===== src/rtl/truth_table_sweeper.sv =====
// truth_table_sweeper
// Drives every input combination into a combinational primitive, waits a
// fixed settle time, samples the primitive's output and rebuilds its truth
// table. Each captured row is streamed over a valid/ready handshake and the
// whole table is exposed as a packed vector once the sweep completes.
// Every output comes straight from a flop; no input reaches an output
// combinationally.

module truth_table_sweeper #(
  parameter int N_IN          = 2,
  parameter int SETTLE_CYCLES = 2
) (
  input  logic                   clk,
  input  logic                   rst_n,
  input  logic                   start,
  output logic                   busy,
  output logic                   done,
  output logic [N_IN-1:0]        dut_in,
  input  logic                   dut_out,
  output logic                   row_valid,
  input  logic                   row_ready,
  output logic [N_IN:0]          row_data,
  output logic [(1<<N_IN)-1:0]   table_bits
);

  // Table depth: one bit per input combination.
  localparam int ROWS = 1 << N_IN;

  // The settle counter only has to reach SETTLE_CYCLES-1, so a single bit
  // is enough when SETTLE_CYCLES is 1 or 2.
  localparam int CNT_W = (SETTLE_CYCLES < 2) ? 1 : $clog2(SETTLE_CYCLES);

  localparam logic [CNT_W-1:0] CNT_ZERO    = CNT_W'(32'd0);
  localparam logic [CNT_W-1:0] CNT_ONE     = CNT_W'(32'd1);
  localparam logic [CNT_W-1:0] SETTLE_LAST = CNT_W'(SETTLE_CYCLES - 1);

  // idx is N_IN bits wide; the terminal compare against the all-ones value
  // happens before any increment, so the index never wraps.
  localparam logic [N_IN-1:0]  IDX_ZERO = N_IN'(32'd0);
  localparam logic [N_IN-1:0]  IDX_ONE  = N_IN'(32'd1);
  localparam logic [N_IN-1:0]  IDX_LAST = N_IN'(ROWS - 1);

  localparam logic [ROWS-1:0]  TABLE_ZERO = ROWS'(32'd0);
  localparam logic [N_IN:0]    ROW_ZERO   = (N_IN + 1)'(32'd0);

  // FSM encoding.
  localparam logic [1:0] ST_IDLE  = 2'd0;
  localparam logic [1:0] ST_DRIVE = 2'd1;
  localparam logic [1:0] ST_EMIT  = 2'd2;
  localparam logic [1:0] ST_DONE  = 2'd3;

  logic [1:0]       state_q,     state_d;
  logic [N_IN-1:0]  idx_q,       idx_d;
  logic [CNT_W-1:0] cnt_q,       cnt_d;
  logic             busy_q,      busy_d;
  logic             done_q,      done_d;
  logic             row_valid_q, row_valid_d;
  logic [N_IN:0]    row_data_q,  row_data_d;
  logic [ROWS-1:0]  table_q,     table_d;

  // The applied vector is the row index itself; both live in idx_q so the
  // vector can never drift from the row being captured or emitted.
  assign dut_in     = idx_q;
  assign busy       = busy_q;
  assign done       = done_q;
  assign row_valid  = row_valid_q;
  assign row_data   = row_data_q;
  assign table_bits = table_q;

  // Next-state logic for the sweep FSM and all of its registered outputs.
  always_comb begin
    state_d     = state_q;
    idx_d       = idx_q;
    cnt_d       = cnt_q;
    busy_d      = busy_q;
    done_d      = 1'b0;
    row_valid_d = row_valid_q;
    row_data_d  = row_data_q;
    table_d     = table_q;

    case (state_q)
      ST_IDLE: begin
        if (start) begin
          // A new sweep discards the previous table and starts at vector 0.
          state_d = ST_DRIVE;
          idx_d   = IDX_ZERO;
          cnt_d   = CNT_ZERO;
          table_d = TABLE_ZERO;
          busy_d  = 1'b1;
        end else begin
          state_d = ST_IDLE;
        end
      end

      ST_DRIVE: begin
        if (cnt_q == SETTLE_LAST) begin
          // End of settle: this is the only edge at which dut_out is
          // observed, so later glitches cannot corrupt the captured row.
          table_d[idx_q] = dut_out;
          row_data_d     = {idx_q, dut_out};
          row_valid_d    = 1'b1;
          cnt_d          = CNT_ZERO;
          state_d        = ST_EMIT;
        end else begin
          cnt_d   = cnt_q + CNT_ONE;
          state_d = ST_DRIVE;
        end
      end

      ST_EMIT: begin
        if (row_ready) begin
          row_valid_d = 1'b0;
          if (idx_q == IDX_LAST) begin
            // Last row consumed: busy drops as done rises.
            state_d = ST_DONE;
            busy_d  = 1'b0;
            done_d  = 1'b1;
          end else begin
            idx_d   = idx_q + IDX_ONE;
            cnt_d   = CNT_ZERO;
            state_d = ST_DRIVE;
          end
        end else begin
          // Backpressure: hold the row and the applied vector unchanged.
          state_d = ST_EMIT;
        end
      end

      ST_DONE: begin
        // One-cycle completion pulse; start is deliberately not sampled here
        // so a held start relaunches only from IDLE.
        state_d = ST_IDLE;
      end

      default: begin
        state_d     = ST_IDLE;
        idx_d       = IDX_ZERO;
        cnt_d       = CNT_ZERO;
        busy_d      = 1'b0;
        row_valid_d = 1'b0;
        row_data_d  = ROW_ZERO;
        table_d     = TABLE_ZERO;
      end
    endcase
  end

  // State and output registers; reset abandons any partial sweep.
  always_ff @(posedge clk or negedge rst_n) begin
    if (!rst_n) begin
      state_q     <= ST_IDLE;
      idx_q       <= IDX_ZERO;
      cnt_q       <= CNT_ZERO;
      busy_q      <= 1'b0;
      done_q      <= 1'b0;
      row_valid_q <= 1'b0;
      row_data_q  <= ROW_ZERO;
      table_q     <= TABLE_ZERO;
    end else begin
      state_q     <= state_d;
      idx_q       <= idx_d;
      cnt_q       <= cnt_d;
      busy_q      <= busy_d;
      done_q      <= done_d;
      row_valid_q <= row_valid_d;
      row_data_q  <= row_data_d;
      table_q     <= table_d;
    end
  end

endmodule


===== config.mk =====
export PLATFORM = asap7
export DESIGN_NAME = truth_table_sweeper
export DESIGN_NICKNAME = d
export VERILOG_FILES = /design/src/rtl/truth_table_sweeper.sv
export SDC_FILE = /design/constraint.sdc
export NUM_CORES = 1
export LEC_CHECK = 0
export BUFFER_PORTS_ARGS = -buffer_cell BUFx2_ASAP7_75t_R
export CORE_UTILIZATION = 35
export CORNER = TC
export CTS_BUF_LIST = BUFx16f_ASAP7_75t_R
export DETAILED_ROUTE_END_ITERATION = 8
export HOLD_SLACK_MARGIN = 6.0
export MAX_ROUTING_LAYER = M5
export PLACE_DENSITY = 0.55
export REMOVE_ABC_BUFFERS = 1
export SLEW_MARGIN = 40
export SYNTH_ARGS = -nofsm -noshare
export SYNTH_HDL_FRONTEND = slang
export SYNTH_SLANG_ARGS = --single-unit

===== constraint.sdc =====
# times in ps, capacitances in fF
create_clock -name clk -period 180 [get_ports clk]
set_clock_uncertainty 5 [all_clocks]
set_input_delay 9 -clock clk [delete_from_list [all_inputs] [get_ports clk]]
set_output_delay 9 -clock clk [all_outputs]
set_load 2 [all_outputs]

Yosys cells after proc, flatten, opt, wreduce, memory -nomap -nowiden
Cells that the tools add are included.
{ "totals": {"register_bits": 15, "output_inout_bits": 12, "in_bits": 5} }
{ "classes": {"eq_ne": 9, "n_reduce_logical": 12, "order_cmp": 2, "mux": 30, "add_sub_neg": 2} }
{ "ops": {"columns": ["cell", "count"], "rows": [
  ["1-bit 2-to-1 mux", 14],
  ["2-bit 2-to-1 mux", 6],
  ["4-bit AND reduction", 3],
  ["2-bit != test, second input constant", 5],
  ["4-bit 2-to-1 mux", 2],
  ["2-bit case mux with 4 select lines", 1],
  ["4-bit case mux with 2 select lines", 1],
  ["2-bit equality test, second input constant", 3],
  ["3-bit AND reduction", 2],
  ["2-bit nonzero test", 3],
  ["4-bit bitwise mux", 1],
  ["1-bit case mux with 2 select lines", 2],
  ["2-bit case mux with 2 select lines", 1],
  ["2-bit by 3-bit less-than comparator with 1-bit output, second input constant", 1],
  ["1-bit case mux with 3 select lines", 1],
  ["3-bit nonzero test", 1],
  ["2-bit by 1-bit adder with 2-bit output, second input constant", 1],
  ["1-bit demux with 2-bit select", 1],
  ["2-bit by 1-bit equality test with 1-bit output, second input constant", 1],
  ["2-bit by 1-bit >= comparator with 1-bit output, second input constant", 1],
  ["2-bit zero test", 1],
  ["2-bit AND reduction", 1],
  ["1-bit adder, second input constant", 1],
  ["1-bit logical AND", 1]
]} }

Longest topological paths before layout
Gate-level depths: netlist (run 1).
{ "depth": {"word_depth": 7, "ltp_mapped": 5, "depth_no_buf": 4} }

Worst setup path after synthesis (run 1)
Ideal clock, no wire load.
{ "synth_path": {"kind": "register to register", "start": "register cnt_q", "end": "register table_q[3], in the netlist table_bits[3]", "setup_ps": 21.4, "t_required_ps": 153.6, "setup_slack_ps": -22.4, "path_stages_with_launch": 5, "synth_period_minus_slack_ps": 202.4, "arrival_ps": 176.0, "cell_sequence": "DFFASRHQNx1 > INVx1 > AND3x4 > AND2x4 > AO221x1"} }
{ "synth_between": {"elab_chain_cells": 2} }
{ "synth_lines": {"columns": ["element", "line", "source"], "rows": [
  ["start, declared", "54", "logic [CNT_W-1:0] cnt_q, cnt_d;"],
  ["start signal, assigned", "161", "cnt_q <= cnt_d;"],
  ["2-bit != test (no line)", null, null],
  ["3-bit AND reduction (no line)", null, null],
  ["end signal, assigned", "166", "table_q <= table_d;"],
  ["end, declared", "59", "logic [ROWS-1:0] table_q, table_d;"]
]} }
Every way passes these cells.
A chain may end at the register's enable or synchronous reset.

Final worst setup path (run 1)
{ "layout_path": {"start": "register state_q[0]", "end": "register row_data_q[1], in the netlist row_data[1]"} }
{ "layout_between": {"elab_chain_cells": 2} }
{ "layout_lines": {"columns": ["element", "line", "source"], "rows": [
  ["start, declared", "52", "logic [1:0] state_q, state_d;"],
  ["start signal, assigned", "159", "state_q <= state_d;"],
  ["2-bit by 1-bit equality test with 1-bit output", "81", "case (state_q)"],
  ["2-bit AND reduction (no line)", null, null],
  ["end signal, assigned", "165", "row_data_q <= row_data_d;"],
  ["end, declared", "58", "logic [N_IN:0] row_data_q, row_data_d;"]
]} }
Every way passes these cells.

==> metrics, run 1 <==
status=complete, but fails checks; failing checks=negative setup slack; Max rail drop VDD=18.3 mV; num rows=21; GR Util M3=0.103; Num CTS Buffers=3; first-pass GRT wire length=380 um; Setup TNS Final=-191 ps; top cells by area, synth=DFFASRHQNx1 48%, AO21x1 7.3%, INVx1 6.2%; WL M3=approximately 120 um; largest net degree at the start of global routing=16; wire length on M2=between 80 and 90 um; n_diodes=0; vias=899; syn_area_per_cell=between 0.1 and 0.15 sq um; Max Root-Sink Buffers=2; CTS sink count=15; Async S/R FF share, synth=1.00; FF-to-FF path depth=6; top cell type's share of synthesized area=0.477; RSZ-0062 raised after global routing=true; Core ar.=32.8 sq um; Chip Width=between 7 and 8 um; CP Launch Point=state_q[0]; critical path arrival=between 200 and 250 ps; internal reg-to-reg setup slack=-22 ps; vias in the first global route=between 800 and 900; total global-route track usage=0.0657; crit path time final=202 ps; fraction of layout cells with a size suffix above 1=0.460; Tightest Hold Check Type=input pin to asynchronous set/reset pin; Routed M4 length=roughly 13 um; drc violations=0; clk slew on worst S/H paths=9 ps; flops & latches, synth=15; leakage=0.0154 uW; ANT nets after route=0; Critical R2R Capture=row_data[1]; Slew Limit Fails=0; slew margin rel.=0.795; CTS tree=built; pin slew with the least headroom to its limit=65.6 ps; Top FF cell, synth=DFFASRHQNx1; CP Capture Type=register; Area growth syn-to-layout=50.8%; wire per inst=1.26 um; Starting Density=0.364; layer with the highest usage=M2; die height=7.83 um; Place WS=-24.0 ps; final worst setup slack=-21.5 ps; Via-to-Cell Ratio=5.02; sequential fraction of design power=0.239; post-DP HPWL=173 um; worst skew pair latency=35 ps; P_sw=208 uW; post-synth top area cell=DFFASRHQNx1; Iter 0 DRT Violations=21; Nets=143; WS Path Type=register to register; GRT Residual Overflow=0; Post-Syn Area=11.9 sq um; synth warn=1; Comb pwr share=0.507; final wirelength=225 um; switching portion of total power=0.335; register area share after synthesis=0.477; Req. time, crit path=193 ps; count of cell types in the netlist=22; CP endpoint=row_data[1]; fmax=4.96 GHz; Critical R2R Launch=state_q[0]; root buf cell=BUFx16f; M2 global-route usage=0.103; placed standard-cell area=15.8 sq um; total power draw=between 600 and 700 uW; H-tree depth=1; GPL Wtd Cong=0.488; number of fill cells=around 190; M4 GRT Util=0.0160; Setup Viol. Count Final=12; post-synthesis cell count=84; num ports=17; Max Cap Viol=0; TritonRoute pass-1 iters=2; clock power share=0.254; Int Power=413 uW; CP Launch Type=register; PortBufs=16; Max FO, Critical Path=6; PD cells=34600 mW/mm^2; post-route cell area=18.0 sq um; final hold vios=0; die area=61.4 sq um; fin crit share=1.12
[placed cells by master, fill, tap and decap left out]
| cell | Yosys | layout |
|---|---|---|
| XNOR2x2 | 1 | 1 |
| NAND2x2 | 0 | 2 |
| NAND2x1 | 6 | 4 |
| AND3x1 | 1 | 1 |
| AND2x4 | 2 | 3 |
| AND2x2 | 2 | 1 |
| BUFx6f | 0 | 5 |
| AND3x4 | 1 | 1 |
| AOI21x1 | 2 | 2 |
| NOR2x1 | 3 | 3 |
| INVx2 | 0 | 2 |
| AO32x1 | 4 | 4 |
| OA21x2 | 7 | 7 |
| OA211x2 | 1 | 1 |
| TIEHIx1 | 1 | 15 |
| OR3x1 | 1 | 1 |
| BUFx2 | 3 | 19 |
| INVx1 | 17 | 14 |
| BUFx16f | 0 | 3 |
| AO221x1 | 2 | 2 |
| DFFASRHQNx1 | 15 | 15 |
| INVx8 | 1 | 1 |
| INVx3 | 0 | 2 |
| AO21x1 | 10 | 10 |
| OAI21x1 | 1 | 1 |
| BUFx3 | 0 | 15 |
| AND4x1 | 2 | 2 |
[power by group through the flow]
| stage | Clock, uW | Combinational, uW | Sequential, uW |
|---|---|---|---|
| final | 158 | 315 | 149 |
| after global routing | 162 | 330 | 150 |
| after detailed placement | 0 | 288 | 150 |
| after CTS | 160 | 298 | 150 |
| after floorplan | 0 | 165 | 174 |
| after global placement | 0 | 286 | 149 |
[timing repair]
action,in CTS,in global routing
pin swaps,5,2
gates resized for setup,3,8
hold endpoints to repair,17,0
hold buffers,4,0
setup endpoints to repair,14,13
setup buffers,2,3
cloned,0,0
[final cells by class]
type                       instances  area (sq um)  share of cell area
multi-input combinational         46          4.99               0.278
tie                               15         0.656              0.0365
clock inverter                     1        0.0437             0.00244
clock buffer                       3         0.962              0.0536
tap                               42          1.22              0.0682
inverter                          18         0.977              0.0544
timing repair buffer              39          3.43               0.191
sequential                        15          5.69               0.317
[cell families (layout without fill, tap and decap cells)]
| family | after synthesis | after routing | synth area share |
|---|---|---|---|
| AOI/OAI and AO/OA | 27 | 27 | 0.236 |
| buffers and inverters | 22 | 61 | 0.115 |
| and+or+nand+nor | 18 | 18 | 0.154 |
| DFF | 15 | 15 | 0.477 |
| other | 1 | 15 | 0.00367 |
| xor gates and xnor gates | 1 | 1 | 0.0135 |
[synth_stat cells, types with 2 or more instances]
master	instances
AOI21x1	2
AND2x2	2
AO21x1	10
INVx1	17
NOR2x1	3
BUFx2	3
OA21x2	7
AO32x1	4
AO221x1	2
NAND2x1	6
DFFASRHQNx1	15
AND2x4	2
AND4x1	2
[metal layers]
layer	vias up	share of wire
M7	-	0
M6	0	0
M2	482	0.37
M4	15	0.058
M5	0	0.049
M1	366	-
M3	36	0.52
[critical path, cell delays in order, from the launching register on]
cell and delay, ps:
DFFASRHQNx1 64, BUFx6f 28, INVx8 8, AND3x4 24, BUFx6f 21, NAND2x2 10, OA21x2 22
[stage by stage]
stage / util / cells / hold slack (ps)
after global placement: 0.483 / 166 / 13.7
after detailed placement: 0.483 / 166 / 14.9
after global routing: 0.548 / 179 / 10.4
final: 0.548 / 179 / 6.37
after floorplan: - / 94 / -17.2
after CTS: 0.531 / 176 / 7.48
[worst min path at each step]
| stage | endpoint | startpoint | slack, ps | depth (start not counted) |
|---|---|---|---|---|
| after floorplan | busy | rst_n | -17 | 0 |
| after global placement | row_data[2] | rst_n | 14 | 1 |
| after detailed placement | row_data[0] | rst_n | 15 | 1 |
| after CTS | row_data[2] | rst_n | 7 | 3 |
| after global routing | row_data[2] | rst_n | 10 | 3 |
| final | row_data[2] | rst_n | 6 | 3 |
[state kept, by name, indices dropped and copies added, names as in the netlist]
signal and flops:
table_bits 4, row_data 3, dut_in 2, state_q 2, busy 1, cnt_q 1, done 1, row_valid 1
(Power assumes the default switching activity.)
==> run 2, diff against run 1 <==
--- a/config.mk
+++ b/config.mk
@@ -6,13 +6,13 @@
 export NUM_CORES = 1
 export LEC_CHECK = 0
 export BUFFER_PORTS_ARGS = -buffer_cell BUFx2_ASAP7_75t_R
-export CORE_UTILIZATION = 35
+export CORE_UTILIZATION = 49
 export CORNER = TC
 export CTS_BUF_LIST = BUFx16f_ASAP7_75t_R
 export DETAILED_ROUTE_END_ITERATION = 8
 export HOLD_SLACK_MARGIN = 6.0
 export MAX_ROUTING_LAYER = M5
-export PLACE_DENSITY = 0.55
+export PLACE_DENSITY = 0.83
 export REMOVE_ABC_BUFFERS = 1
 export SLEW_MARGIN = 40
 export SYNTH_ARGS = -nofsm -noshare
==> metrics, run 2 (synthesis gave the netlist of run 1 again) <==
post-route cell area=17.6 sq um; CP Capture Type=register; fraction of layout cells with a size suffix above 1=0.453; largest net degree at the start of global routing=16; fmax=just under 5 GHz; Req. time, crit path=191 ps; slowest CP cell=DFFASRHQNx1; total global-route track usage=0.0915; Critical R2R Launch=state_q[0]; Max rail drop VDD=14.4 mV; wire per inst=1.56 um; fin crit share=1.13; Critical R2R Capture=table_bits[1]; num rows=17; root buf cell=BUFx16f; final wirelength=266 um; critical-path cell list=BUFx6f, INVx8, AND3x4, AND2x4, AO32x1; PD cells=between 30000 and 40000 mW/mm^2; Crit path depth=5; Core ar.=around 22 sq um; FF-to-FF path depth=5; Buf/Inv on CP=2; Max Root-Sink Buffers=2; Starting Density=0.534; internal reg-to-reg setup slack=-23 ps; die area=48.0 sq um; Chip Width=6.93 um; max reg flops=4; placed standard-cell area=15.8 sq um; total power draw=between 600 and 700 uW; Nets=143; vias=between 900 and 1k; CP Launch Type=register; n_diodes=0; critical path arrival=roughly 210 ps; final hold vios=0; vias in the first global route=949; pin slew with the least headroom to its limit=65.3 ps; worst skew pair latency=35 ps; Max FO, Critical Path=5; clk slew on worst S/H paths=9 ps; CTS sink count=15; die height=6.93 um; Worst path top cell family by delay=flip-flops; Max Cap Viol=0; drc violations=0; most common cell after layout, fill and taps aside=BUFx2; Setup Viol. Count Final=13; RSZ-0062 raised after global routing=true; status=complete, but fails checks; ANT nets after route=0; CTS tree=built; final worst setup slack=-23.2 ps; post-DP HPWL=approximately 180 um; failing checks=negative setup slack; CP max stage delay=67 ps; Slew Limit Fails=0; Tightest Hold Check Type=input pin to asynchronous set/reset pin; leakage=about 0.015 uW; slew margin rel.=0.796; PortBufs=16; crit path time final=just over 200 ps; GRT Residual Overflow=0; Area growth syn-to-layout=48.1%; WS Path Type=register to register; TritonRoute pass-1 iters=4; Via-to-Cell Ratio=about 5.6; first-pass GRT wire length=433 um; Num CTS Buffers=3; GPL Wtd Cong=0.518; commonest non-fill, non-tap cells in the layout=19 x BUFx2, 16 x INVx1, 16 x BUFx3, 15 x DFFASRHQNx1, 15 x TIEHIx1; Iter 0 DRT Violations=9; num ports=17; H-tree depth=1
==> run 2: per-stage QoR <==
| stage | setup TNS, ps | setup WS [ps] | util | cells | hold WS, ps |
|---|---|---|---|---|---|
| 2_1_floorplan | -487 | -51.3 | - | 94 | -17.2 |
| 3_3_place_gp | -146 | -17.5 | 0.707 | 160 | 12.5 |
| 3_5_place_dp | -201 | -23.3 | 0.707 | 160 | 13.1 |
| 4_1_cts | -188 | -21.4 | 0.784 | 171 | 6.37 |
| 5_1_grt | -280 | -28.0 | 0.791 | 171 | 8.28 |
| 6_report | -224 | -23.2 | 0.791 | 171 | 6.29 |
==> run 2: timing repair <==
| action | 4_1_cts | 5_1_grt |
|---|---|---|
| setup endpoints to repair | 15 | 15 |
| hold buffers | 4 | 0 |
| resized for setup | 5 | 4 |
| hold endpoints to repair | 17 | 0 |
| setup buffers | 3 | 0 |
| pin swaps | 12 | 1 |
==> run 2: cell type report <==
type	instances	area, sq um
sequential	15	5.69
clock inverter	1	0.0437
multi-input combinational	46	4.99
tie	15	0.656
fill	96	4.67
timing repair buffer	39	3.37
inverter	18	0.948
clock buffer	3	0.962
tap	34	0.991
==> run 2: worst max-delay path by stage <==
stage	startpoint	endpoint
final	state_q[0]	table_bits[1]
after global routing	state_q[0]	table_bits[1]
after CTS	state_q[0]	table_bits[1]
after detailed placement	state_q[0]	table_bits[0]
after global placement	state_q[0]	table_bits[3]
after floorplan	state_q[0]	table_bits[0]
==> run 2: routing by layer <==
metal / routed length [um] / global-route usage / vias to the layer above
M7: 0 / - / -
M6: 0 / - / 0
M5: 11 / 0.0289 / 0
M4: 20 / 0.0154 / 15
M3: 144 / 0.152 / 63
M2: 89 / 0.143 / 508
M1: - / - / 366
==> run 2: power breakdown <==
part,switching (uW),internal [uW],leakage (uW)
Combinational,155,163,0.0111
Clock,40.9,116,0.00156
Sequential,19.3,129,0.00241
==> run 2: worst min-delay path, stage by stage <==
cell and delay [ps]:
BUFx2 13, BUFx2 16, BUFx2 38
==> run 3, diff against run 2 <==
--- a/config.mk
+++ b/config.mk
@@ -12,7 +12,7 @@
 export DETAILED_ROUTE_END_ITERATION = 8
 export HOLD_SLACK_MARGIN = 6.0
 export MAX_ROUTING_LAYER = M5
-export PLACE_DENSITY = 0.83
+export PLACE_DENSITY = 0.76
 export REMOVE_ABC_BUFFERS = 1
 export SLEW_MARGIN = 40
 export SYNTH_ARGS = -nofsm -noshare
==> metrics, run 3 (synthesis gave the netlist of run 1 again) <==
status=complete, but fails checks; failing checks=negative setup slack; worst skew pair latency=35 ps; Int Power=422 uW; hold slack=~6 ps; area of the multi-input gates=4.99 sq um; CP Launch Point=state_q[0]; PortBufs=16; fmax=4.98 GHz; wire length on M2=83 um; GRT Residual Overflow=0; placed standard-cell area=15.8 sq um; crit path time final=201 ps; Comb pwr share=0.521; WL M3=approximately 120 um; Critical R2R Launch=state_q[0]; switching portion of total power=0.335; WS Path Type=register to register; H-tree depth=1; final worst setup slack=-20.9 ps; first-pass GRT wire length=397 um; clock power share=0.246; Setup TNS Final=-186 ps; Tightest Hold Check Type=input pin to asynchronous set/reset pin; Num CTS Buffers=3; area occupied by registers=5.69 sq um; largest net degree at the start of global routing=16; slowest CP cell=DFFASRHQNx1; critical path arrival=212 ps; Slew Limit Fails=0; n_diodes=0; PD cells=35300 mW/mm^2; Chip Width=~7 um; final hold vios=0; TritonRoute pass-1 iters=2; CTS tree=built; CP max stage delay=between 60 and 70 ps; drc violations=0; num rows=17; Routed M4 length=about 20 um; post-DP HPWL=174 um; vias=962; max reg flops=4; Setup Viol. Count Final=14; number of fill cells=106; root buf cell=BUFx16f; Starting Density=0.534; Nets=between 100 and 150; die area=between 40 and 50 sq um; critical-path cell list=BUFx3, AND2x4, OAI21x1, AO21x1, AO32x1; CP Launch Type=register; RSZ-0062 raised after global routing=true; Area growth syn-to-layout=51.0%; num ports=17; Max rail drop VDD=14.6 mV; wire per inst=1.36 um; pin slew with the least headroom to its limit=approximately 66 ps; clk slew on worst S/H paths=9 ps; Core ar.=22.3 sq um; Place WS=-23.1 ps; leakage=0.0158 uW; slew margin rel.=0.793; Max Cap Viol=0; ANT nets after route=0; Req. time, crit path=191 ps; total global-route track usage=0.0833; GPL Wtd Cong=0.527; post-route cell area=18.0 sq um; vias in the first global route=903; CP Capture Type=register; commonest non-fill, non-tap cells in the layout=19 x BUFx2, 16 x INVx1, 15 x DFFASRHQNx1, 15 x TIEHIx1, 15 x BUFx3; Via-to-Cell Ratio=5.56; Max Root-Sink Buffers=2; Max FO, Critical Path=4; sequential fraction of design power=0.232; die height=roughly 6.9 um; P_sw=roughly 210 uW; total power draw=635 uW; CTS sink count=15; Iter 0 DRT Violations=18; final wirelength=approximately 240 um; fin crit share=1.12; fraction of layout cells with a size suffix above 1=0.453; most common cell after layout, fill and taps aside=BUFx2
[run 3: cell types whose count changed in the layout (fill, tap and decap cells not counted), sizes merged]
cell / before / now
BUF: 42 / 44
[run 3: what timing repair did]
item	CTS	global route
hold endpoints to repair	17	0
setup endpoints to repair	13	15
setup buffers	5	2
gates resized for setup	4	7
pin swaps	10	4
hold buffers	4	0
[run 3: worst paths after layout]
check                                     end  slack (ps)  depth (start not counted)
worst max-delay path            table_bits[2]         -21                          5
worst min-delay path              row_data[1]           6                          3
worst max register to register  table_bits[2]         -21                          5
worst min register to register  table_bits[0]          63                          2
max in group asynchronous       table_bits[1]         146                          3
min in group clk                  row_data[0]           9                          3
[run 3: layout make-up]
cell class	instances	area share
tap	34	0.0551
clock inverter	1	0.00243
timing repair buffer	41	0.207
clock buffer	3	0.0535
sequential	15	0.316
inverter	18	0.0527
tie	15	0.0365
multi-input combinational	46	0.277
[run 3: metal layers]
metal  track usage  vias to the layer above  share of wire
M1               -                      370              -
M2           0.131                      522           0.35
M3           0.136                       54           0.52
M4          0.0206                       16          0.085
M5          0.0228                        0          0.042
M6               -                        0              0
M7               -                        -              0
[run 3: stage by stage]
step / instances / utilization
after floorplan: 94 / -
after global placement: 160 / 0.707
after detailed placement: 160 / 0.707
after CTS: 173 / 0.792
after global routing: 173 / 0.807
final: 173 / 0.807
[run 3: critical path: cells and delay by family (launching register included)]
| family | cells | cell delay, ps |
|---|---|---|
| compound gates | 3 | 64 |
| flops | 1 | 63 |
| buf+inv | 1 | 28 |
| simple gates | 1 | 21 |
[run 3: power groups by stage]
stage / logic, uW / registers (uW) / clock network, uW
after floorplan: 165 / 174 / 0
after global placement: 289 / 148 / 0
after detailed placement: 295 / 149 / 0
after CTS: 321 / 148 / 156
after global routing: 345 / 150 / 160
final: 331 / 148 / 156
